==> src/rtl/grid_pkg.sv <==
//------------------------------------------------------------------------------
// grid_pkg : shared constants, cell codes, client ids and arbiter FSM encoding
// Rev 1.0
//------------------------------------------------------------------------------
`default_nettype none

package grid_pkg;

  localparam int GRID_W    = 40;
  localparam int GRID_H    = 30;
  localparam int X_W       = 6;
  localparam int Y_W       = 5;
  localparam int CELL_W    = 3;
  localparam int N_CLIENTS = 3;

  localparam logic [CELL_W-1:0] CELL_EMPTY = 3'd0;
  localparam logic [CELL_W-1:0] CELL_ENEMY = 3'd4;

  localparam logic [1:0] CLIENT_RENDER = 2'd0;
  localparam logic [1:0] CLIENT_ENEMY  = 2'd1;
  localparam logic [1:0] CLIENT_PLAYER = 2'd2;

  typedef enum logic [1:0] {
    ST_IDLE  = 2'd0,
    ST_ISSUE = 2'd1,
    ST_WAIT  = 2'd2,
    ST_ACK   = 2'd3
  } arb_state_t;

  function automatic logic [1:0] onehot_to_idx(input logic [N_CLIENTS-1:0] oh);
    logic [1:0] idx;
    idx = CLIENT_RENDER;
    if (oh[1]) idx = CLIENT_ENEMY;
    if (oh[2]) idx = CLIENT_PLAYER;
    return idx;
  endfunction

  // Client index 'step' positions after 'base', wrapping over the three clients.
  function automatic logic [1:0] rr_next(input logic [1:0] base, input int step);
    int s;
    s = int'(base) + step;
    return 2'(s % N_CLIENTS);
  endfunction

endpackage

`default_nettype wire

==> src/rtl/grid_port_arbiter_if.sv <==
//------------------------------------------------------------------------------
// grid_port_arbiter_if : client request bundle plus grid memory pins
// Rev 1.0
//------------------------------------------------------------------------------
`default_nettype none

interface grid_port_arbiter_if;
  import grid_pkg::*;

  logic [N_CLIENTS-1:0]        req;
  logic [N_CLIENTS-1:0]        lock;
  logic [N_CLIENTS*X_W-1:0]    req_x;
  logic [N_CLIENTS*Y_W-1:0]    req_y;
  logic [N_CLIENTS-1:0]        req_we;
  logic [N_CLIENTS*CELL_W-1:0] req_wdata;
  logic [N_CLIENTS-1:0]        grant;
  logic [N_CLIENTS-1:0]        ack;
  logic [CELL_W-1:0]           rdata;
  logic                        busy;
  logic [X_W-1:0]              grid_x;
  logic [Y_W-1:0]              grid_y;
  logic                        grid_write;
  logic [CELL_W-1:0]           grid_in;
  logic [CELL_W-1:0]           grid_out;

  // Requester/memory side.
  modport master (
    output req, lock, req_x, req_y, req_we, req_wdata, grid_out,
    input  grant, ack, rdata, busy, grid_x, grid_y, grid_write, grid_in
  );

  // Arbiter side.
  modport slave (
    input  req, lock, req_x, req_y, req_we, req_wdata, grid_out,
    output grant, ack, rdata, busy, grid_x, grid_y, grid_write, grid_in
  );

endinterface

`default_nettype wire

==> src/rtl/grid_rr_picker.sv <==
//------------------------------------------------------------------------------
// grid_rr_picker : combinational round-robin winner select with lock override
// Rev 1.0
//------------------------------------------------------------------------------
`default_nettype none

module grid_rr_picker
  import grid_pkg::*;
(
  input  wire logic [N_CLIENTS-1:0] i_req,
  input  wire logic [1:0]           i_ptr,
  input  wire logic                 i_lock_hold,
  input  wire logic [1:0]           i_lock_owner,
  output      logic [N_CLIENTS-1:0] o_winner,
  output      logic                 o_valid
);

  logic [N_CLIENTS-1:0] w_win;
  logic                 w_found;
  logic [1:0]           w_idx;

  always_comb begin
    w_win   = '0;
    w_found = 1'b0;
    w_idx   = '0;
    if (i_lock_hold && i_req[i_lock_owner]) begin
      w_win[i_lock_owner] = 1'b1;
      w_found             = 1'b1;
    end else begin
      // Search starts one past the last served client; the pointer itself is checked last.
      for (int k = 1; k <= N_CLIENTS; k++) begin
        w_idx = rr_next(i_ptr, k);
        if (!w_found && i_req[w_idx]) begin
          w_win[w_idx] = 1'b1;
          w_found      = 1'b1;
        end
      end
    end
  end

  assign o_winner = w_win;
  assign o_valid  = w_found;

endmodule

`default_nettype wire

==> src/rtl/grid_port_arbiter.sv <==
//------------------------------------------------------------------------------
// grid_port_arbiter : round-robin sharing of the grid RAM port among three clients
// Rev 1.0
//------------------------------------------------------------------------------
`default_nettype none

module grid_port_arbiter
  import grid_pkg::*;
#(
  parameter int RD_LATENCY = 1,
  parameter int GRID_W     = grid_pkg::GRID_W,
  parameter int GRID_H     = grid_pkg::GRID_H
) (
  input  wire logic          clock,
  input  wire logic          reset,
  grid_port_arbiter_if.slave io_bus
);

  arb_state_t           r_state;
  logic [N_CLIENTS-1:0] r_grant;
  logic [N_CLIENTS-1:0] r_ack;
  logic [CELL_W-1:0]    r_rdata;
  logic                 r_busy;
  logic [X_W-1:0]       r_grid_x;
  logic [Y_W-1:0]       r_grid_y;
  logic                 r_grid_write;
  logic [CELL_W-1:0]    r_grid_in;
  logic [1:0]           r_ptr;
  logic                 r_lock_hold;
  logic [1:0]           r_lock_owner;
  logic                 r_we;
  logic                 r_in_range;
  logic [1:0]           r_cnt;

  logic [N_CLIENTS-1:0] w_win;
  logic                 w_valid;
  logic [1:0]           w_idx;
  logic                 w_lock_hold;
  logic [X_W-1:0]       w_sel_x;
  logic [Y_W-1:0]       w_sel_y;
  logic                 w_sel_we;
  logic [CELL_W-1:0]    w_sel_wdata;
  logic                 w_sel_lock;
  logic                 w_sel_in_range;

  // The lock only matters while re-arbitrating in ACK; a fresh IDLE start is pure RR.
  assign w_lock_hold = r_lock_hold && (r_state == ST_ACK);

  grid_rr_picker u_picker (
    .i_req        (io_bus.req),
    .i_ptr        (r_ptr),
    .i_lock_hold  (w_lock_hold),
    .i_lock_owner (r_lock_owner),
    .o_winner     (w_win),
    .o_valid      (w_valid)
  );

  assign w_idx = onehot_to_idx(w_win);

  always_comb begin
    w_sel_x     = io_bus.req_x[X_W-1:0];
    w_sel_y     = io_bus.req_y[Y_W-1:0];
    w_sel_wdata = io_bus.req_wdata[CELL_W-1:0];
    w_sel_we    = io_bus.req_we[0];
    w_sel_lock  = io_bus.lock[0];
    case (w_idx)
      CLIENT_ENEMY: begin
        w_sel_x     = io_bus.req_x[2*X_W-1:X_W];
        w_sel_y     = io_bus.req_y[2*Y_W-1:Y_W];
        w_sel_wdata = io_bus.req_wdata[2*CELL_W-1:CELL_W];
        w_sel_we    = io_bus.req_we[1];
        w_sel_lock  = io_bus.lock[1];
      end
      CLIENT_PLAYER: begin
        w_sel_x     = io_bus.req_x[3*X_W-1:2*X_W];
        w_sel_y     = io_bus.req_y[3*Y_W-1:2*Y_W];
        w_sel_wdata = io_bus.req_wdata[3*CELL_W-1:2*CELL_W];
        w_sel_we    = io_bus.req_we[2];
        w_sel_lock  = io_bus.lock[2];
      end
      default: ;
    endcase
  end

  assign w_sel_in_range = (int'(w_sel_x) < GRID_W) && (int'(w_sel_y) < GRID_H);

  always_ff @(posedge clock or posedge reset) begin
    if (reset) begin
      r_state      <= ST_IDLE;
      r_grant      <= '0;
      r_ack        <= '0;
      r_rdata      <= CELL_EMPTY;
      r_busy       <= 1'b0;
      r_grid_x     <= '0;
      r_grid_y     <= '0;
      r_grid_write <= 1'b0;
      r_grid_in    <= '0;
      r_ptr        <= CLIENT_PLAYER;
      r_lock_hold  <= 1'b0;
      r_lock_owner <= CLIENT_RENDER;
      r_we         <= 1'b0;
      r_in_range   <= 1'b0;
      r_cnt        <= '0;
    end else begin
      case (r_state)
        ST_IDLE, ST_ACK: begin
          r_ack <= '0;
          if (w_valid) begin
            r_state      <= ST_ISSUE;
            r_busy       <= 1'b1;
            r_grant      <= w_win;
            r_ptr        <= w_idx;
            r_lock_hold  <= w_sel_lock;
            r_lock_owner <= w_idx;
            r_we         <= w_sel_we;
            r_in_range   <= w_sel_in_range;
            r_grid_x     <= w_sel_x;
            r_grid_y     <= w_sel_y;
            r_grid_in    <= w_sel_wdata;
            r_grid_write <= w_sel_we && w_sel_in_range;
          end else begin
            r_state     <= ST_IDLE;
            r_busy      <= 1'b0;
            r_grant     <= '0;
            r_lock_hold <= 1'b0;
          end
        end
        ST_ISSUE: begin
          r_grid_write <= 1'b0;
          r_cnt        <= '0;
          r_state      <= ST_WAIT;
        end
        ST_WAIT: begin
          if (r_cnt == 2'(RD_LATENCY - 1)) begin
            r_rdata <= (r_we || !r_in_range) ? CELL_EMPTY : io_bus.grid_out;
            r_ack   <= r_grant;
            r_state <= ST_ACK;
          end else begin
            r_cnt <= r_cnt + 2'd1;
          end
        end
        default: r_state <= ST_IDLE;
      endcase
    end
  end

  assign io_bus.grant      = r_grant;
  assign io_bus.ack        = r_ack;
  assign io_bus.rdata      = r_rdata;
  assign io_bus.busy       = r_busy;
  assign io_bus.grid_x     = r_grid_x;
  assign io_bus.grid_y     = r_grid_y;
  assign io_bus.grid_write = r_grid_write;
  assign io_bus.grid_in    = r_grid_in;

endmodule

`default_nettype wire

==> src/flat_wrapper.sv <==
// flat-port wrapper written by rule: the top's interface ports become plain ports
module grid_port_arbiter_flat import grid_pkg::*;
#(
  parameter int RD_LATENCY = 1,
  parameter int GRID_W     = grid_pkg::GRID_W,
  parameter int GRID_H     = grid_pkg::GRID_H
)
  (clock, reset, io_bus_req, io_bus_lock, io_bus_req_x, io_bus_req_y, io_bus_req_we, io_bus_req_wdata, io_bus_grid_out, io_bus_grant, io_bus_ack, io_bus_rdata, io_bus_busy, io_bus_grid_x, io_bus_grid_y, io_bus_grid_write, io_bus_grid_in);
  grid_port_arbiter_if io_bus_i ();
  input  wire logic clock;
  input  wire logic reset;
  input wire logic [$bits(io_bus_i.req)-1:0] io_bus_req;
  input wire logic [$bits(io_bus_i.lock)-1:0] io_bus_lock;
  input wire logic [$bits(io_bus_i.req_x)-1:0] io_bus_req_x;
  input wire logic [$bits(io_bus_i.req_y)-1:0] io_bus_req_y;
  input wire logic [$bits(io_bus_i.req_we)-1:0] io_bus_req_we;
  input wire logic [$bits(io_bus_i.req_wdata)-1:0] io_bus_req_wdata;
  input wire logic [$bits(io_bus_i.grid_out)-1:0] io_bus_grid_out;
  output wire logic [$bits(io_bus_i.grant)-1:0] io_bus_grant;
  output wire logic [$bits(io_bus_i.ack)-1:0] io_bus_ack;
  output wire logic [$bits(io_bus_i.rdata)-1:0] io_bus_rdata;
  output wire logic [$bits(io_bus_i.busy)-1:0] io_bus_busy;
  output wire logic [$bits(io_bus_i.grid_x)-1:0] io_bus_grid_x;
  output wire logic [$bits(io_bus_i.grid_y)-1:0] io_bus_grid_y;
  output wire logic [$bits(io_bus_i.grid_write)-1:0] io_bus_grid_write;
  output wire logic [$bits(io_bus_i.grid_in)-1:0] io_bus_grid_in;
  assign io_bus_i.req = io_bus_req;
  assign io_bus_i.lock = io_bus_lock;
  assign io_bus_i.req_x = io_bus_req_x;
  assign io_bus_i.req_y = io_bus_req_y;
  assign io_bus_i.req_we = io_bus_req_we;
  assign io_bus_i.req_wdata = io_bus_req_wdata;
  assign io_bus_i.grid_out = io_bus_grid_out;
  assign io_bus_grant = io_bus_i.grant;
  assign io_bus_ack = io_bus_i.ack;
  assign io_bus_rdata = io_bus_i.rdata;
  assign io_bus_busy = io_bus_i.busy;
  assign io_bus_grid_x = io_bus_i.grid_x;
  assign io_bus_grid_y = io_bus_i.grid_y;
  assign io_bus_grid_write = io_bus_i.grid_write;
  assign io_bus_grid_in = io_bus_i.grid_in;
  grid_port_arbiter #(.RD_LATENCY(RD_LATENCY), .GRID_W(GRID_W), .GRID_H(GRID_H)) u_core (.clock(clock), .reset(reset), .io_bus(io_bus_i));
endmodule
==> config.mk <==
export PLATFORM = asap7
export DESIGN_NAME = grid_port_arbiter_flat
export DESIGN_NICKNAME = d
export VERILOG_FILES = /design/src/rtl/grid_pkg.sv /design/src/rtl/grid_port_arbiter_if.sv /design/src/rtl/grid_rr_picker.sv /design/src/rtl/grid_port_arbiter.sv /design/src/flat_wrapper.sv
export SDC_FILE = /design/constraint.sdc
export NUM_CORES = 1
export LEC_CHECK = 0
export BUFFER_PORTS_ARGS = -buffer_cell BUFx2_ASAP7_75t_R
export CAP_MARGIN = 10
export CORE_ASPECT_RATIO = 0.9
export CORE_MARGIN = 2
export CORE_UTILIZATION = 46
export CORNER = BC
export CTS_BUF_LIST = BUFx16f_ASAP7_75t_R
export CTS_CLUSTER_DIAMETER = 10
export DETAILED_ROUTE_END_ITERATION = 10
export PLACE_DENSITY_LB_ADDON = 0.1
export SYNTH_ARGS = -nofsm -noshare
export SYNTH_HDL_FRONTEND = slang
export SYNTH_SLANG_ARGS = --single-unit
export TNS_END_PERCENT = 100
==> constraint.sdc <==
# times in ps, capacitances in fF
create_clock -name clock -period 252 [get_ports clock]
set_clock_uncertainty 5 [all_clocks]
set_input_delay 50.4 -clock clock [delete_from_list [all_inputs] [get_ports clock]]
set_output_delay 50.4 -clock clock [all_outputs]
set_load 5 [all_outputs]
==> asap7_excerpts/config.mk <==
# Excerpt of asap7/config.mk
# A value set with ?= is a default, which the design's own settings replace.
export DONT_USE_CELLS          = *x1p*_ASAP7* *xp*_ASAP7*
export DONT_USE_CELLS          += SDF* ICG*
export IO_PLACER_H             ?= M4
export IO_PLACER_V             ?= M5
export PLACE_DENSITY ?= 0.60
export MIN_ROUTING_LAYER       ?= M2
export MIN_CLK_ROUTING_LAYER   ?= M4
export MAX_ROUTING_LAYER       ?= M7
==> asap7_excerpts/tech.lef <==
# Excerpt of asap7/lef/asap7_tech_1x_201209.lef
LAYER M2
  TYPE ROUTING ;
  DIRECTION HORIZONTAL ;
  WIDTH 0.018 ;
  PITCH 0.045 0.036 ;
END M2
LAYER M3
  TYPE ROUTING ;
  DIRECTION VERTICAL ;
  PITCH 0.036 ;
  WIDTH 0.018 ;
END M3
LAYER M4
  TYPE ROUTING ;
  DIRECTION HORIZONTAL ;
  PITCH 0.048 ;
  WIDTH 0.024 ;
END M4
LAYER M5
  TYPE ROUTING ;
  DIRECTION VERTICAL ;
  PITCH 0.048 ;
  WIDTH 0.024 ;
END M5
LAYER M6
  TYPE ROUTING ;
  DIRECTION HORIZONTAL ;
  PITCH 0.064 ;
  WIDTH 0.032 ;
END M6
LAYER M7
  TYPE ROUTING ;
  DIRECTION VERTICAL ;
  PITCH 0.064 ;
  WIDTH 0.032 ;
  TYPE ROUTING ;
  DIRECTION VERTICAL ;
END M7
# Excerpt of asap7/lef/asap7sc7p5t_28_R_1x_220121a.lef
SITE asap7sc7p5t
  CLASS CORE ;
  SIZE 0.054 BY 0.270 ;
END asap7sc7p5t
==> asap7_excerpts/setRC.tcl <==
# Excerpt of asap7/setRC.tcl
# Resistance in kohm and capacitance in fF, per um of wire. Final timing uses extracted values instead.
set_layer_rc -layer M2 -resistance 4.62311E-02 -capacitance 1.84542E-01
set_layer_rc -layer M3 -resistance 3.63251E-02 -capacitance 1.53955E-01
set_layer_rc -layer M4 -resistance 2.03083E-02 -capacitance 1.89434E-01
set_layer_rc -layer M5 -resistance 1.93005E-02 -capacitance 1.71593E-01
set_layer_rc -layer M6 -resistance 1.18619E-02 -capacitance 1.76146E-01
set_layer_rc -layer M7 -resistance 1.25311E-02 -capacitance 1.47030E-01
set_wire_rc -signal -resistance 3.23151E-02 -capacitance 1.73323E-01
set_wire_rc -clock -resistance 5.13971E-02 -capacitance 1.44549E-01
==> asap7_excerpts/cells.lib <==
/* Excerpt of the cell library that the flow read, with its values unchanged. It holds, for a
   selection of cell families, the type with the most total area after synthesis of the first run.
   It also covers part of the worst setup path after layout of the first run. Some of that path's
   arcs have their delay table, with only the index points near the path's slews and loads. Of an
   arc's conditions, only those that set its delay on the path are kept. Further tables are
   examples, with their first few index points only. Units and nominal conditions, the same in each
   file, are given once. Other cells, attributes and tables are omitted. */
/* asap7/lib/NLDM/asap7sc7p5t_AO_RVT_FF_nldm_211120.lib.gz */
library (asap7sc7p5t_AO_RVT_FF_nldm_211120) {
  delay_model : table_lookup;
  capacitive_load_unit (1,ff);
  leakage_power_unit : "1pW";
  time_unit : "1ps";
  voltage_unit : "1V";
  input_threshold_pct_fall : 50;
  input_threshold_pct_rise : 50;
  nom_temperature : 0;
  nom_voltage : 0.77;
  output_threshold_pct_fall : 50;
  output_threshold_pct_rise : 50;
  slew_lower_threshold_pct_fall : 10;
  slew_lower_threshold_pct_rise : 10;
  slew_upper_threshold_pct_fall : 90;
  slew_upper_threshold_pct_rise : 90;
  operating_conditions (PVT_0P77V_0C) {
    process : 1;
    temperature : 0;
    voltage : 0.77;
  }
  lu_table_template (delay_template_7x7_x1) {
    variable_1 : input_net_transition;
    variable_2 : total_output_net_capacitance;
  }
  cell (AO222x2_ASAP7_75t_R) {
    area : 0.17496;
    leakage_power () {
      value : 140.366;
    }
    pin (Y) {
      direction : output;
      function : "(A1 * A2) + (B1 * B2) + (C1 * C2)";
      max_capacitance : 92.16;
    }
    pin (A1) {
      direction : input;
      capacitance : 0.612009;
      rise_capacitance : 0.604263;
      fall_capacitance : 0.612009;
    }
    pin (A2) {
      direction : input;
      capacitance : 0.577875;
      rise_capacitance : 0.577875;
      fall_capacitance : 0.577731;
    }
    pin (B1) {
      direction : input;
      capacitance : 0.608173;
      rise_capacitance : 0.601094;
      fall_capacitance : 0.608173;
    }
    pin (B2) {
      direction : input;
      capacitance : 0.561761;
      rise_capacitance : 0.561761;
      fall_capacitance : 0.56087;
    }
    pin (C1) {
      direction : input;
      capacitance : 0.652363;
      rise_capacitance : 0.652363;
      fall_capacitance : 0.652259;
    }
    pin (C2) {
      direction : input;
      capacitance : 0.609353;
      rise_capacitance : 0.609353;
      fall_capacitance : 0.602179;
    }
  }
  cell (AO32x2_ASAP7_75t_R) {
    area : 0.13122;
    pin (Y) {
      direction : output;
      function : "(A1 * A2 * A3) + (B1 * B2)";
      max_capacitance : 92.16;
      timing () {
        related_pin : "A2";
        timing_sense : positive_unate;
        timing_type : combinational;
        when : "(A1 * A3 * !B1 * !B2)";
        cell_rise (delay_template_7x7_x1) {
          index_1 ("5, 10, 20");
          index_2 ("1.44, 2.88, 5.76");
          values ( \
            "20.7627, 23.6423, 28.4363", \
            "21.8246, 24.7053, 29.487", \
            "23.8948, 26.7668, 31.5398" \
          );
        }
      }
    }
    pin (A1) {
      direction : input;
      capacitance : 0.561922;
      rise_capacitance : 0.557314;
      fall_capacitance : 0.561922;
    }
    pin (A2) {
      direction : input;
      capacitance : 0.469544;
      rise_capacitance : 0.469544;
      fall_capacitance : 0.466521;
    }
    pin (A3) {
      direction : input;
      capacitance : 0.517215;
      rise_capacitance : 0.517215;
      fall_capacitance : 0.513595;
    }
    pin (B1) {
      direction : input;
      capacitance : 0.487359;
      rise_capacitance : 0.487359;
      fall_capacitance : 0.487201;
    }
    pin (B2) {
      direction : input;
      capacitance : 0.443631;
      rise_capacitance : 0.443631;
      fall_capacitance : 0.438858;
    }
  }
}
/* asap7/lib/NLDM/asap7sc7p5t_INVBUF_RVT_FF_nldm_220122.lib.gz */
library (asap7sc7p5t_INVBUF_RVT_FF_nldm_211120) {
  lu_table_template (delay_template_7x7_x1) {
    variable_1 : input_net_transition;
    variable_2 : total_output_net_capacitance;
  }
  cell (BUFx6f_ASAP7_75t_R) {
    area : 0.1458;
    pin (Y) {
      direction : output;
      function : "A";
      max_capacitance : 184.32;
      timing () {
        related_pin : "A";
        timing_sense : positive_unate;
        timing_type : combinational;
        cell_fall (delay_template_7x7_x1) {
          index_1 ("10, 20");
          index_2 ("2.88, 5.76");
          values ( \
            "13.3651, 14.9841", \
            "16.4406, 18.0847" \
          );
        }
      }
    }
    pin (A) {
      direction : input;
      capacitance : 1.33316;
      rise_capacitance : 1.33316;
      fall_capacitance : 1.32962;
    }
  }
  cell (INVx1_ASAP7_75t_R) {
    area : 0.04374;
    leakage_power () {
      value : 32.6162;
    }
    pin (Y) {
      direction : output;
      function : "!A";
      max_capacitance : 46.08;
    }
    pin (A) {
      direction : input;
      capacitance : 0.683716;
      rise_capacitance : 0.683678;
      fall_capacitance : 0.683716;
    }
  }
}
/* asap7/lib/NLDM/asap7sc7p5t_OA_RVT_FF_nldm_211120.lib.gz */
library (asap7sc7p5t_OA_RVT_FF_nldm_211120) {
  lu_table_template (delay_template_7x7_x1) {
    variable_1 : input_net_transition;
    variable_2 : total_output_net_capacitance;
  }
  cell (OA211x2_ASAP7_75t_R) {
    area : 0.11664;
    pin (Y) {
      direction : output;
      function : "(A1 * B * C) + (A2 * B * C)";
      max_capacitance : 92.16;
      timing () {
        related_pin : "B";
        timing_sense : positive_unate;
        timing_type : combinational;
        when : "(A1 * A2 * C)";
        cell_fall (delay_template_7x7_x1) {
          index_1 ("5, 10, 20");
          index_2 ("1.44, 2.88, 5.76");
          values ( \
            "25.5709, 28.4498, 33.0229", \
            "27.1545, 30.0301, 34.6137", \
            "30.2822, 33.1619, 37.7473" \
          );
        }
      }
    }
    pin (A1) {
      direction : input;
      capacitance : 0.541166;
      rise_capacitance : 0.536639;
      fall_capacitance : 0.541166;
    }
    pin (A2) {
      direction : input;
      capacitance : 0.570419;
      rise_capacitance : 0.570067;
      fall_capacitance : 0.570419;
    }
    pin (B) {
      direction : input;
      capacitance : 0.437017;
      rise_capacitance : 0.437017;
      fall_capacitance : 0.430291;
    }
    pin (C) {
      direction : input;
      capacitance : 0.447261;
      rise_capacitance : 0.447261;
      fall_capacitance : 0.439142;
    }
  }
  cell (OA21x2_ASAP7_75t_R) {
    area : 0.10206;
    leakage_power () {
      value : 118.393;
    }
    pin (Y) {
      direction : output;
      function : "(A1 * B) + (A2 * B)";
      max_capacitance : 92.16;
    }
    pin (A1) {
      direction : input;
      capacitance : 0.618357;
      rise_capacitance : 0.61012;
      fall_capacitance : 0.618357;
    }
    pin (A2) {
      direction : input;
      capacitance : 0.64849;
      rise_capacitance : 0.64849;
      fall_capacitance : 0.648421;
    }
    pin (B) {
      direction : input;
      capacitance : 0.636321;
      rise_capacitance : 0.636321;
      fall_capacitance : 0.629252;
    }
  }
}
/* asap7/lib/NLDM/asap7sc7p5t_SIMPLE_RVT_FF_nldm_211120.lib.gz */
library (asap7sc7p5t_SIMPLE_RVT_FF_nldm_250407) {
  lu_table_template (delay_template_7x7) {
    variable_1 : input_net_transition;
    variable_2 : total_output_net_capacitance;
  }
  cell (NAND2x2_ASAP7_75t_R) {
    area : 0.1458;
    pin (Y) {
      direction : output;
      function : "(!A) + (!B)";
      max_capacitance : 92.16;
      timing () {
        related_pin : "A";
        timing_sense : negative_unate;
        timing_type : combinational;
        cell_fall (delay_template_7x7) {
          index_1 ("10, 20, 40");
          index_2 ("1.44, 2.88");
          values ( \
            "6.47203, 8.15721", \
            "7.55502, 9.50071", \
            "8.84472, 11.3247" \
          );
        }
      }
    }
    pin (A) {
      direction : input;
      capacitance : 2.09909;
      rise_capacitance : 2.09909;
      fall_capacitance : 2.03619;
    }
    pin (B) {
      direction : input;
      capacitance : 2.22176;
      rise_capacitance : 2.21795;
      fall_capacitance : 2.22176;
    }
  }
}
/* asap7/lib/NLDM/asap7sc7p5t_SEQ_RVT_FF_nldm_220123.lib */
library (asap7sc7p5t_SEQ_RVT_FF_nldm_220123) {
  lu_table_template (delay_template_7x7) {
    variable_1 : input_net_transition;
    variable_2 : total_output_net_capacitance;
  }
  power_lut_template (passive_power_template_7x1) {
    variable_1 : input_transition_time;
  }
  cell (DFFASRHQNx1_ASAP7_75t_R) {
    area : 0.37908;
    leakage_power () {
      value : 190.671;
    }
    pin (QN) {
      direction : output;
      function : "IQN";
      max_capacitance : 46.08;
      timing () {
        related_pin : "CLK";
        timing_sense : non_unate;
        timing_type : rising_edge;
        cell_rise (delay_template_7x7) {
          index_1 ("5, 10");
          index_2 ("1.44, 2.88");
          values ( \
            "40.4758, 46.3054", \
            "42.001, 47.8334" \
          );
        }
      }
    }
    pin (CLK) {
      direction : input;
      capacitance : 0.503152;
      rise_capacitance : 0.503152;
      fall_capacitance : 0.502958;
      internal_power () {
        when : "(!D * !RESETN * !SETN * !QN)";
        rise_power (passive_power_template_7x1) {
          index_1 ("5, 10, 20");
          values ( \
            "0.3345, 0.32966, 0.324972" \
          );
        }
      }
    }
    pin (D) {
      direction : input;
      capacitance : 0.623429;
      rise_capacitance : 0.623429;
      fall_capacitance : 0.620511;
    }
    pin (RESETN) {
      direction : input;
      capacitance : 0.802909;
      rise_capacitance : 0.802909;
      fall_capacitance : 0.800303;
    }
    pin (SETN) {
      direction : input;
      capacitance : 1.16446;
      rise_capacitance : 1.16211;
      fall_capacitance : 1.16446;
    }
    ff (IQN,IQNN) {
      clear : "!SETN";
      clocked_on : "CLK";
      next_state : "!D";
      preset : "!RESETN";
    }
  }
}
# == Word-level counts from Yosys, hierarchy flattened ==
# Cells that the tools add are included.
# totals
reg_bits,36
wordCells,115
# classes
addsub,4
div,3
n_lt_le_gt_ge,10
n_eq_ne,8
mux,48
bitwise,2
n_reduce_logical,25
# op_table
op,count
$mod A32 B3 Y32 const B,3
$mux W3,9
$mux W1,19
$lt A2 B3 Y1 const B,4
$pmux W3 S2,2
$pmux W6 S2,1
$logic_and A1 B1 Y1,10
$pmux W5 S2,1
$reduce_and A2 Y1,5
$bmux W1 S2,4
$demux W1 S2,4
$ge A2 B1 Y1 const B,4
$add A2 B2 Y3 const B,2
$eq A2 B2 Y1 const B,3
$lt A6 B6 Y1 const B,1
$mux W2,3
$or A3 B3 Y3,2
$pmux W1 S2,3
$pmux W2 S3,1
$reduce_bool A2 Y1,3
$lt A5 B5 Y1 const B,1
$eq A2 B1 Y1 const B,2
$logic_not A2 Y1,2
$ne A2 B2 Y1 const B,2
other kinds (7),9

# == Logic depth before layout (Yosys ltp) ==
# Gate-level depths: netlist of the first run.
# depth
depth_word,23
ltp_mapped,11
mapped_depth_nobuf,7

# == Cells and area by module ==
# From an unflattened synthesis of the first run, not the netlist that was laid out.
# unflattened
cells_unflattened,253
hier_area_um2,32.178
# by_module_without_submodules
mod,n_inst,cells_per_inst,area_per_inst_um2
grid_port_arbiter,1,229,29.874
grid_rr_picker,1,24,2.304

# == Worst setup path after synthesis of the first run ==
# No wires, ideal clock.
# synth_timing
kind,register to register
startpoint,register u_core.r_lock_owner[1]
endpoint,register u_core.r_grid_write (netlist: u_core.io_bus.grid_write)
setup_ps,14.9
t_arrival_ps,250.0
required_ps,232.1
slack_ps,-17.8
path_stages_with_launch,10
cell_sequence,DFFASRHQNx1 OA211x2 OA33x2 BUFx6f AO21x1 BUFx6f BUFx6f AO222x2 OAI21x1 AO32x2
# synth_between
elab_chain_len,14
elab_cells_between_ends,25
classes_between,order compare: 4; eq/ne: 3; mux: 13; reduce/logical: 5
# synth_lines
element,line_no,rtl
from (decl),grid_port_arbiter.sv:30,logic [1:0] r_lock_owner;
from (signal assigned),grid_port_arbiter.sv:114,r_lock_owner <= w_idx;
$lt A2 B3 Y1 (not written as such) or $ge A2 B1 Y1 (tied branches),grid_rr_picker.sv:27,w_win[i_lock_owner] = 1'b1;
$logic_and A1 B1 Y1 (not written as such),grid_rr_picker.sv:27,
$mux W1 (not written as such),grid_rr_picker.sv:27,
$demux W1 S2,grid_rr_picker.sv:27,
$mux W3,grid_rr_picker.sv:26,if (i_lock_hold && i_req[i_lock_owner]) begin
$mux W1,grid_pkg.sv:33,if (oh[1]) idx = CLIENT_ENEMY;
$mux W2,grid_pkg.sv:34,if (oh[2]) idx = CLIENT_PLAYER;
$eq A2 B2 Y1 or $eq A2 B1 Y1 (tied branches),grid_port_arbiter.sv:66,case (w_idx)
$pmux W6 S2 or $pmux W5 S2 (tied branches),grid_port_arbiter.sv:66,
$lt A6 B6 Y1 or $lt A5 B5 Y1 (tied branches),grid_port_arbiter.sv:85,assign w_sel_in_range = (int'(w_sel_x) < GRID_W) && (int'(w_sel_y) < GRID_H);
$logic_and A1 B1 Y1,grid_port_arbiter.sv:85,
$logic_and A1 B1 Y1,grid_port_arbiter.sv:120,r_grid_write <= w_sel_we && w_sel_in_range;
$mux W1,grid_port_arbiter.sv:108,if (w_valid) begin
$pmux W1 S2,grid_port_arbiter.sv:105,case (r_state)
to (signal assigned),grid_port_arbiter.sv:120,
to (decl),grid_port_arbiter.sv:26,logic r_grid_write;
# Parallel ways exist; a longest one is shown, timed or not. The select of a mux whose other input is x is not followed.
# A chain may end at the register's enable or synchronous reset.

# == Worst setup path after layout of the first run ==
# layout_timing
startpoint,register u_core.r_lock_owner[0]
endpoint,register u_core.r_grid_write (netlist: u_core.io_bus.grid_write)
# Same word-level chain as after synthesis.

# == Use of the excerpt's cells after synthesis of the first run ==
# synth_cells_by_type
lib_cell,count,total_area_um2
DFFASRHQNx1,35,13.268
AO222x2,12,2.100
INVx1,45,1.968
OA21x2,19,1.939
BUFx6f,4,0.583
OA211x2,3,0.350
NAND2x2,1,0.146
AO32x2,1,0.131
other types (21),91,9.608
all cells,211,30.093

# == Cell delays on the worst setup path of the routed design of the first run ==
# Extracted parasitics: loads include the wires, and delays are computed at the effective capacitance, not at the whole load.
# layout_path_start
kind,register to register
launch_clock_arrival_ps,31.1
# layout_arcs
lib_cell,arc,edges,wire_delay_in_ps,input_transition_ps,output_load_fF,arc_delay_ps
DFFASRHQNx1,CLK to QN,rise to rise,0.0,7.7,1.44,41.2
BUFx6f,A to Y,rise to rise,0.1,18.3,6.78,16.6
NAND2x2,A to Y,rise to fall,1.3,11.7,0.51,5.5
OA211x2,B to Y,fall to fall,0.0,6.0,3.42,29.4
OA33x2,B3 to Y,fall to fall,0.5,16.7,2.30,29.8
AO21x2,A1 to Y,fall to fall,0.2,14.5,2.53,22.1
BUFx6f,A to Y,fall to fall,0.2,11.0,5.59,14.8
AO222x2,B1 to Y,fall to fall,1.1,9.3,1.96,31.5
OAI21x1,A2 to Y,fall to rise,0.2,12.8,1.76,12.1
AO32x2,A2 to Y,rise to rise,0.1,16.8,0.78,21.9
# layout_path_end
t_arrival_ps,259.7
required_ps,263.7
slack_ps,3.9

==> flow_metrics.env, run 1 <==
export IMPL_htree_num_levels=2
export IMPL_drc_errors=0
export IMPL_vias=2545
export IMPL_grt_pass1_vias=2475
export IMPL_insertedDiodeCount=0
export IMPL_finalCritPeriodShare_pct=98.4
export IMPL_cts_sinks=35
export IMPL_synth_comb_area_leader="compound AO/OA/AOI/OAI gates"
export IMPL_drv_cap=0
export IMPL_synth_area_um2=30.1
export IMPL_leakage_nw=21.3
export IMPL_drt_iter0_markers=76
export IMPL_yosysTopAreaCell="DFFASRHQNx1"
export IMPL_grt_max_degree=28
export IMPL_gp_congestion=0.548
export IMPL_finalSetupTns_ps=0
export IMPL_area_growth_pct=42.3
export IMPL_slew_headroom_pct=80.1
export IMPL_peakVddDrop_v=0.00887
export IMPL_via_per_inst=6.24
export IMPL_slowest_stage="DFFASRHQNx1"
export IMPL_numPortBuffers=80
export IMPL_crit_family="compound AO/OA/AOI/OAI gates"
export IMPL_drv_slew=0
export IMPL_grtUsageTotal_pct=6.50
export IMPL_cts_tree="done"
export IMPL_grt_pass1_wl_um=1210
export IMPL_yosysTopAreaCellShare_pct=44.1
export IMPL_fillers=362
export IMPL_synth_compound_area_share_pct=29.8
export IMPL_crit_path_start_kind="flop"
export IMPL_cts_buffers=5
export IMPL_die_x_um=12.5
export IMPL_crit_fanout=6
export IMPL_fin_total_pwr_mw=1.71
export IMPL_io_pins=81
export IMPL_synth_simple_area_share_pct=16.3
export IMPL_synth_cell_types=29
export IMPL_die_height_um=11.7
export IMPL_cp_required_ps=264
export IMPL_post_route_cell_area_um2=42.8
export IMPL_path_cells="BUFx6f -> NAND2x2 -> OA211x2 -> OA33x2 -> AO21x2 -> BUFx6f -> AO222x2 -> OAI21x1 -> AO32x2"
export IMPL_hold_class="in -> async"
export IMPL_drt_wl_total_um=778
export IMPL_power_density_mw_per_mm2=39900
export IMPL_netlist_instances=211
export IMPL_die_area_um2=146
export IMPL_dp_hpwl_um=644
export IMPL_initial_utilization_pct=49.0
export IMPL_place_area_um2=40.6
export IMPL_ant_nets=0
export IMPL_fmax_mhz=4030
export IMPL_yosysWarnings=1
export IMPL_crit_top_cell="BUFx6f"
export IMPL_path_class="reg -> reg"
export IMPL_setup_ws_ps=3.95
export IMPL_finalSetupViolCount=0
export IMPL_use_m3_pct=11.9
export IMPL_post_place_ws_ps=-3.20
export IMPL_cpPeakStageDelay_ps=41
export IMPL_cts_root_buf="BUFx16f"
export IMPL_layout_drive_gt1_share_pct=48.6
export IMPL_clk_latency_ps=31
export IMPL_cts_clk_slew_worst_paths_ps=8
export IMPL_hold_buffers=0
export IMPL_worst_slew_pin_slew_ps=63.8
export IMPL_synthAdderAreaFrac_pct=0
export IMPL_avgSynthCellArea_um2=0.143
export IMPL_core_area_um2=61.4
export IMPL_arrival_ps=260
export IMPL_clockBufferDepth=2
export IMPL_cp_num_buf_inv=2
export IMPL_first_pass_iters=2
export IMPL_avgRoutedWirePerCell_um=1.91
export IMPL_yosysSeqAreaShare_pct=44.1
export IMPL_ys_ff_latch=35
export IMPL_m4_usage_pct=4.26
export IMPL_hold_viol_final=0
export IMPL_cp_end_kind="flop"
export IMPL_row_count=27
export IMPL_period_needed_ps=248
export IMPL_final_nets=409
export IMPL_grt_overflow_total=0
export IMPL_m2_usage_pct=12.8
export IMPL_status="finished, final reports clean"
export IMPL_synth_xor_area_share_pct=0
export IMPL_synth_area_leaders="DFFASRHQNx1 44%, AO222x2 7.0%, INVx1 6.5%, OA21x2 6.4%, OR2x2 3.8%"
export IMPL_busiest_layer="M2"
## routing by layer
metal | up-vias | routed length [um] | share of wire [%]
M7 | - | 0 | 0
M6 | 0 | 0 | 0
M5 | 0 | 68 | 8.7
M4 | 50 | 111 | 14
M3 | 177 | 335 | 43
M2 | 1335 | 263 | 34
M1 | 983 | - | -
## kinds of logic after synthesis
| kind of cell | after synthesis |
|---|---|
| AOI/OAI and AO/OA | 70 |
| other | 1 |
| buffers and inverters | 54 |
| and+or+nand+nor | 51 |
| DFF | 35 |
## final timing paths
check / start / end / slack, ps / cells after the start
min in group clock: u_core.io_bus.rdata[2] / u_core.io_bus.rdata[2] / 33 / 1
max in group asynchronous: reset / u_core.io_bus.grid_x[4] / 156 / 3
setup reg to reg: u_core.r_lock_owner[0] / u_core.io_bus.grid_write / 4 / 9
setup / recovery: u_core.r_lock_owner[0] / u_core.io_bus.grid_write / 4 / 9
hold reg to reg: u_core.io_bus.rdata[2] / u_core.io_bus.rdata[2] / 33 / 1
hold / removal: reset / u_core.io_bus.ack[0] / 25 / 2
## timing repair
item                                   in CTS  in global routing
setup buffers                               1                  1
setup endpoints to repair                   1                  1
pin swaps                                   0                  5
gates resized for setup                     0                  3
endpoints found under the hold margin       0                  0
gates cloned                                0                  1
## report_power, final
group          switching, mW  internal (mW)
Combinational          0.537          0.484
Sequential            0.0521          0.358
Clock                 0.0920          0.185
Total                  0.681           1.03
## Yosys cell counts
cell and number:
OA21x2 19, AOI211x1 2, OR2x2 13, AOI21x1 5
DFFASRHQNx1 35, AO32x2 1, AO222x2 12, AND3x1 6
AND4x1 5, OA211x2 3, TIEHIx1 1, AND2x2 2
OAI21x1 5, AO32x1 1, BUFx6f 4, OR3x1 4
AOI221x1 4, INVx1 45, AO22x1 1, NOR3x1 4
AO31x2 1, NOR2x1 5, AO21x1 12, OR4x1 1
BUFx2 5, NAND2x1 10, OA33x2 1, OAI22x1 3
NAND2x2 1
## layout make-up
class / count / area (um2) / share of cell area [%]
clock buffers: 5 / 1.60 / 3.75
clock inverters: 3 / 0.190 / 0.443
inverters: 45 / 1.97 / 4.60
multi-input cells: 121 / 13.9 / 32.4
flip-flops and latches: 35 / 13.3 / 31.0
well taps: 54 / 1.57 / 3.68
tie cells: 35 / 1.53 / 3.58
repair buffers: 110 / 8.81 / 20.6
## placed cells by master (no fill, tap or decap), types with 2 or more instances in the layout
cell type,Yosys,layout
NAND2x1,10,10
OR3x1,4,4
INVx1,45,45
OAI21x1,5,5
INVx2,0,2
AND3x1,6,6
AND2x2,2,2
OR2x2,13,13
DFFASRHQNx1,35,35
BUFx2,5,80
TIEHIx1,1,35
BUFx3,0,24
AND4x1,5,5
AOI21x1,5,5
OA21x2,19,19
NOR2x1,5,5
OAI22x1,3,3
AOI211x1,2,2
BUFx6f,4,6
AO222x2,12,12
OA211x2,3,3
BUFx16f,0,5
AOI221x1,4,4
NOR3x1,4,4
AO21x1,12,11
## state kept, by name, indices dropped and copies added (netlist names)
| signal | count |
|---|---|
| u_core.io_bus.grid_x | 6 |
| u_core.io_bus.grid_y | 5 |
| u_core.io_bus.ack | 3 |
| u_core.io_bus.grant | 3 |
| u_core.io_bus.grid_in | 3 |
| u_core.io_bus.rdata | 3 |
| u_core.r_cnt | 2 |
| u_core.r_lock_owner | 2 |
| u_core.r_state | 2 |
| u_core.io_bus.busy | 1 |
| u_core.io_bus.grid_write | 1 |
| u_core.r_in_range | 1 |
| u_core.r_lock_hold | 1 |
| u_core.r_ptr | 1 |
| u_core.r_we | 1 |
## worst reg2reg max path: cells and delay by family (launching register included)
family	cells	stage delay [ps]
AOI/OAI and AO/OA	6	149
and+or+nand+nor	1	7
DFF	1	41
buffers and inverters	2	32
## through the flow
step	hold slack (ps)	std cells	utilization, %
after floorplan	31.9	245	-
after global placement	32.9	397	66.2
after detailed placement	33.2	397	66.2
after CTS	25.9	406	69.3
after global routing	25.6	408	69.7
final	25.2	408	69.7
No activity file was read; power rests on OpenSTA's default activity.
==> run 2, diff against run 1 <==
- CORE_ASPECT_RATIO: 0.9 -> 1.1
==> flow_metrics.env, run 2 (synthesized netlist as in run 1, its figures left out) <==
export IMPL_hp_start="u_core.io_bus.rdata[2]"
export IMPL_worst_slew_pin_slew_ps=101
export IMPL_grt_pass1_vias=2409
export IMPL_hold_path_depth=1
export IMPL_whs_ps=33.1
export IMPL_drt_iter0_markers=54
export IMPL_power_density_mw_per_mm2=39500
export IMPL_slew_headroom_pct=68.4
export IMPL_ff2ff_path_depth=9
export IMPL_cp_end_kind="flop"
export IMPL_drt_wl_total_um=762
export IMPL_hold_class="reg -> reg"
export IMPL_setup_ws_ps=6.18
export IMPL_htree_num_levels=2
export IMPL_rsz0062_at_grt="no"
export IMPL_clockBufferDepth=2
export IMPL_die_x_um=11.7
export IMPL_post_route_cell_area_um2=43.0
export IMPL_crit_path_start_kind="flop"
export IMPL_cp_startpoint="u_core.r_lock_owner[0]"
export IMPL_area_growth_pct=42.7
export IMPL_fin_util_pct=69.6
export IMPL_grt_overflow_total=0
export IMPL_row_count=30
export IMPL_r2r_start="u_core.r_lock_owner[0]"
export IMPL_initial_utilization_pct=48.8
export IMPL_clk_latency_ps=31
export IMPL_final_nets=410
export IMPL_grt_max_degree=24
export IMPL_m2_usage_pct=11.7
export IMPL_post_place_ws_ps=-6.19
export IMPL_cts_buffers=5
export IMPL_numPortBuffers=80
export IMPL_arrival_ps=257
export IMPL_instances_no_fill=414
export IMPL_hold_viol_final=0
export IMPL_final_common_cell="BUFx2"
export IMPL_die_height_um=12.5
export IMPL_drc_errors=0
export IMPL_grt_pass1_wl_um=1170
export IMPL_m4_usage_pct=4.17
export IMPL_cp_required_ps=263
export IMPL_dp_cells=405
export IMPL_dp_hpwl_um=641
export IMPL_cts_root_buf="BUFx16f"
export IMPL_min_to="u_core.io_bus.rdata[2]"
export IMPL_cts_tree="done"
export IMPL_cts_sinks=35
export IMPL_hold_buffers=0
export IMPL_core_area_um2=61.7
export IMPL_crit_fanout=7
export IMPL_place_area_um2=40.9
export IMPL_fmax_mhz=4070
export IMPL_fillers=356
export IMPL_finalCritPeriodShare_pct=97.5
export IMPL_largest_reg_flops=6
export IMPL_vias=2502
export IMPL_rr_endpoint="u_core.io_bus.grid_write"
export IMPL_io_pins=81
export IMPL_finalSetupViolCount=0
export IMPL_avgRoutedWirePerCell_um=1.84
export IMPL_r2r_slack_ps=6
export IMPL_gp_congestion=0.549
export IMPL_insertedDiodeCount=0
export IMPL_leakage_nw=21.2
export IMPL_ant_nets=0
export IMPL_use_m3_pct=11.9
export IMPL_peakVddDrop_v=0.0108
export IMPL_layout_drive_gt1_share_pct=48.9
export IMPL_via_per_inst=6.04
export IMPL_cts_clk_slew_worst_paths_ps=8
export IMPL_status="finished, final reports clean"
export IMPL_grtUsageTotal_pct=6.27
export IMPL_finalSetupTns_ps=0
export IMPL_drv_slew=0
export IMPL_die_area_um2=146
export IMPL_fin_total_pwr_mw=1.69
export IMPL_layout_common_cells="80 x BUFx2, 45 x INVx1, 35 x DFFASRHQNx1, 35 x TIEHIx1, 27 x BUFx3"
export IMPL_busiest_layer="M3"
export IMPL_path_class="reg -> reg"
export IMPL_drv_cap=0
export IMPL_first_pass_iters=4
export IMPL_period_needed_ps=246
run 2: worst max-delay path by stage:
stage | to | slack [ps] | depth (start not counted)
detailed placement | u_core.io_bus.grid_write | -6 | 9
global placement | u_core.io_bus.grid_write | -4 | 9
finish | u_core.io_bus.grid_write | 6 | 9
floorplan | u_core.io_bus.grid_write | -14 | 9
global route | u_core.io_bus.grid_write | 0.01 | 9
CTS | u_core.io_bus.grid_write | 3 | 9
run 2: worst max-delay path, cell delays in order, from the launching register on:
cell	delay [ps]
DFFASRHQNx1	42
BUFx6f	18
BUFx3	14
OA21x2	18
OA33x2	30
AO21x2	26
BUFx6f	17
AOI221x1	14
OR4x1	20
AO32x2	22
run 2: where the power goes:
part / internal (mW) / total (mW) / switching [mW]
registers: 0.358 / 0.412 / 0.0546
logic: 0.479 / 1.01 / 0.532
clock network: 0.183 / 0.271 / 0.0886
run 2: timing repair:
| item | CTS | global route |
|---|---|---|
| gates resized for setup | 1 | 4 |
| setup endpoints to repair | 1 | 2 |
| gates cloned | 0 | 0 |
| pin swaps | 0 | 4 |
| setup buffers | 0 | 2 |
run 2: final cells by class:
class | instances | area [um2] | area share (%)
clock inverter | 2 | 0.117 | 0.272
clock buffer | 5 | 1.60 | 3.73
inverter | 45 | 1.97 | 4.58
tie | 35 | 1.53 | 3.56
timing repair buffer | 111 | 8.78 | 20.4
tap | 60 | 1.75 | 4.07
multi-input combinational | 121 | 13.9 | 32.5
sequential | 35 | 13.3 | 30.9
run 2: routing by layer:
metal | vias up | part of all wire [%] | wire, um
M1 | 984 | - | -
M2 | 1309 | 33 | 251
M3 | 154 | 44 | 338
M4 | 55 | 13 | 99
M5 | 0 | 9.4 | 72
M6 | 0 | 0 | 0
M7 | - | 0 | 0
==> run 3, diff against run 2 <==
==> constraint.sdc (replaced) <==
# times in ps, capacitances in fF
create_clock -name clock -period 252 [get_ports clock]
set_clock_uncertainty 5 [all_clocks]
set_input_delay 12.6 -clock clock [delete_from_list [all_inputs] [get_ports clock]]
set_output_delay 12.6 -clock clock [all_outputs]
set_load 5 [all_outputs]
==> flow_metrics.env, run 3 (synthesized netlist as in run 1, its figures left out) <==
export IMPL_cpPeakStageDelay_ps=45
export IMPL_path_cells="BUFx6f -> NAND2x2 -> OA211x2 -> AOI211x1 -> AOI21x1 -> BUFx3 -> AO222x2 -> OAI21x1 -> AO32x2"
export IMPL_insertedDiodeCount=0
export IMPL_fin_util_pct=69.5
export IMPL_crit_fanout=8
export IMPL_finalCritPeriodShare_pct=98.8
export IMPL_p_int_mw=1.01
export IMPL_cts_tree="done"
export IMPL_r2r_slack_ps=3
export IMPL_post_route_cell_area_um2=42.9
export IMPL_drc_errors=0
export IMPL_numPortBuffers=80
export IMPL_p_switching_mw=0.679
export IMPL_core_area_um2=61.7
export IMPL_die_height_um=12.5
export IMPL_cts_sinks=35
export IMPL_largest_reg_flops=6
export IMPL_path_class="reg -> reg"
export IMPL_clkPwrFrac_pct=16.5
export IMPL_slew_headroom_pct=78.3
export IMPL_grt_pass1_vias=2554
export IMPL_fmax_mhz=4020
export IMPL_hold_class="in -> async"
export IMPL_crit_path_start_kind="flop"
export IMPL_finalSetupTns_ps=0
export IMPL_rsz0062_at_grt="yes"
export IMPL_gp_congestion=0.551
export IMPL_die_area_um2=146
export IMPL_post_place_ws_ps=-7.41
export IMPL_ff2ff_path_depth=9
export IMPL_via_per_inst=6.01
export IMPL_p_seq_share_pct=24.4
export IMPL_grt_max_degree=36
export IMPL_grt_overflow_total=0
export IMPL_wirelength_m2_um=263
export IMPL_drv_slew=0
export IMPL_cp_required_ps=264
export IMPL_r2r_start="u_core.r_lock_owner[0]"
export IMPL_wl_m4_um=81
export IMPL_setup_ws_ps=2.96
export IMPL_worst_slew_pin_slew_ps=69.5
export IMPL_final_common_cell="BUFx2"
export IMPL_leakage_nw=21.1
export IMPL_initial_utilization_pct=48.8
export IMPL_status="finished, final reports clean"
export IMPL_die_x_um=11.7
export IMPL_grt_pass1_wl_um=1230
export IMPL_hold_viol_final=0
export IMPL_cts_buffers=5
export IMPL_drv_cap=0
export IMPL_vias=2494
export IMPL_arrival_ps=261
export IMPL_switching_share_pct=40.2
export IMPL_rr_endpoint="u_core.io_bus.grid_write"
export IMPL_clk_latency_ps=32
export IMPL_clockBufferDepth=2
export IMPL_layout_common_cells="84 x BUFx2, 45 x INVx1, 35 x DFFASRHQNx1, 35 x TIEHIx1, 25 x BUFx3"
export IMPL_io_pins=81
export IMPL_row_count=30
export IMPL_comb_power_share_pct=59.1
export IMPL_drt_wl_total_um=774
export IMPL_fin_total_pwr_mw=1.69
export IMPL_slowest_stage="DFFASRHQNx1"
export IMPL_grtUsageTotal_pct=6.55
export IMPL_area_growth_pct=42.4
export IMPL_place_area_um2=40.3
export IMPL_dp_cells=399
export IMPL_cts_clk_slew_worst_paths_ps=9
export IMPL_crit_family="compound AO/OA/AOI/OAI gates"
export IMPL_peakVddDrop_v=0.00846
export IMPL_avgRoutedWirePerCell_um=1.87
export IMPL_finalSetupViolCount=0
export IMPL_first_pass_iters=2
export IMPL_dp_hpwl_um=629
export IMPL_dr_wl_m3_um=349
export IMPL_final_nets=410
export IMPL_htree_num_levels=2
export IMPL_whs_ps=3.89
export IMPL_period_needed_ps=249
export IMPL_cp_num_buf_inv=2
export IMPL_cts_root_buf="BUFx16f"
export IMPL_ant_nets=0
export IMPL_cp_end_kind="flop"
export IMPL_layout_drive_gt1_share_pct=49.0
export IMPL_drt_iter0_markers=64
export IMPL_power_density_mw_per_mm2=39400
export IMPL_instances_no_fill=415
-- run 3: cell types whose count changed in the layout (fill, tap and decap cells not counted) --
cell / previous run / this run
INVx3: 0 / 1
BUFx2: 80 / 84
BUFx3: 27 / 25
BUFx6f: 4 / 2
-- run 3: final cells by class --
class                      instances  area [um2]
clock buffer                       5        1.60
fill                             337        18.8
timing repair buffer             111        8.60
inverter                          45        1.97
sequential                        35        13.3
tie                               35        1.53
clock inverter                     3       0.190
tap                               60        1.75
multi-input combinational        121        13.9
-- run 3: worst max-delay path by stage --
stage | endpoint | depth (start not counted) | from | slack [ps]
2_1_floorplan | u_core.io_bus.grid_write | 9 | u_core.r_lock_owner[1] | -14
3_3_place_gp | u_core.io_bus.grid_write | 7 | u_core.r_lock_owner[0] | -3
3_5_place_dp | u_core.io_bus.grid_write | 7 | u_core.r_lock_owner[0] | -7
4_1_cts | u_core.io_bus.grid_write | 9 | u_core.r_lock_owner[0] | 2
5_1_grt | u_core.io_bus.grid_write | 9 | u_core.r_lock_owner[0] | -3
6_report | u_core.io_bus.grid_write | 9 | u_core.r_lock_owner[0] | 3
-- run 3: worst register-to-register path, stage by stage, from the launching register on --
cell and delay [ps]:
DFFASRHQNx1 45, BUFx6f 17, NAND2x2 6, OA211x2 30
AOI211x1 16, AOI21x1 22, BUFx3 24, AO222x2 33
OAI21x1 13, AO32x2 22
-- run 3: routing by layer --
metal  part of all wire (%)  global-route usage, %  vias to the layer above
M1                        -                      -                      985
M2                       34                   12.5                     1313
M3                       45                   12.6                      149
M4                       10                   3.45                       47
M5                       10                   3.76                        0
M6                        0                      0                        0
M7                        0                      0                        -
-- run 3: what timing repair did --
item | in CTS | in global routing
endpoints found under the hold margin | 37 | 0
gates cloned | 0 | 0
endpoints found under the setup margin | 8 | 9
hold buffers | 4 | 0
setup buffers | 2 | 2
pin swaps | 0 | 11
gates resized for setup | 1 | 1
-- run 3: power by group through the flow --
stage | Sequential, mW | Clock, mW | Combinational [mW]
CTS | 0.414 | 0.279 | 0.994
global placement | 0.420 | 0 | 0.966
floorplan | 0.419 | 0 | 0.748
detailed placement | 0.422 | 0 | 0.971
finish | 0.413 | 0.278 | 0.999
global route | 0.419 | 0.288 | 1.04
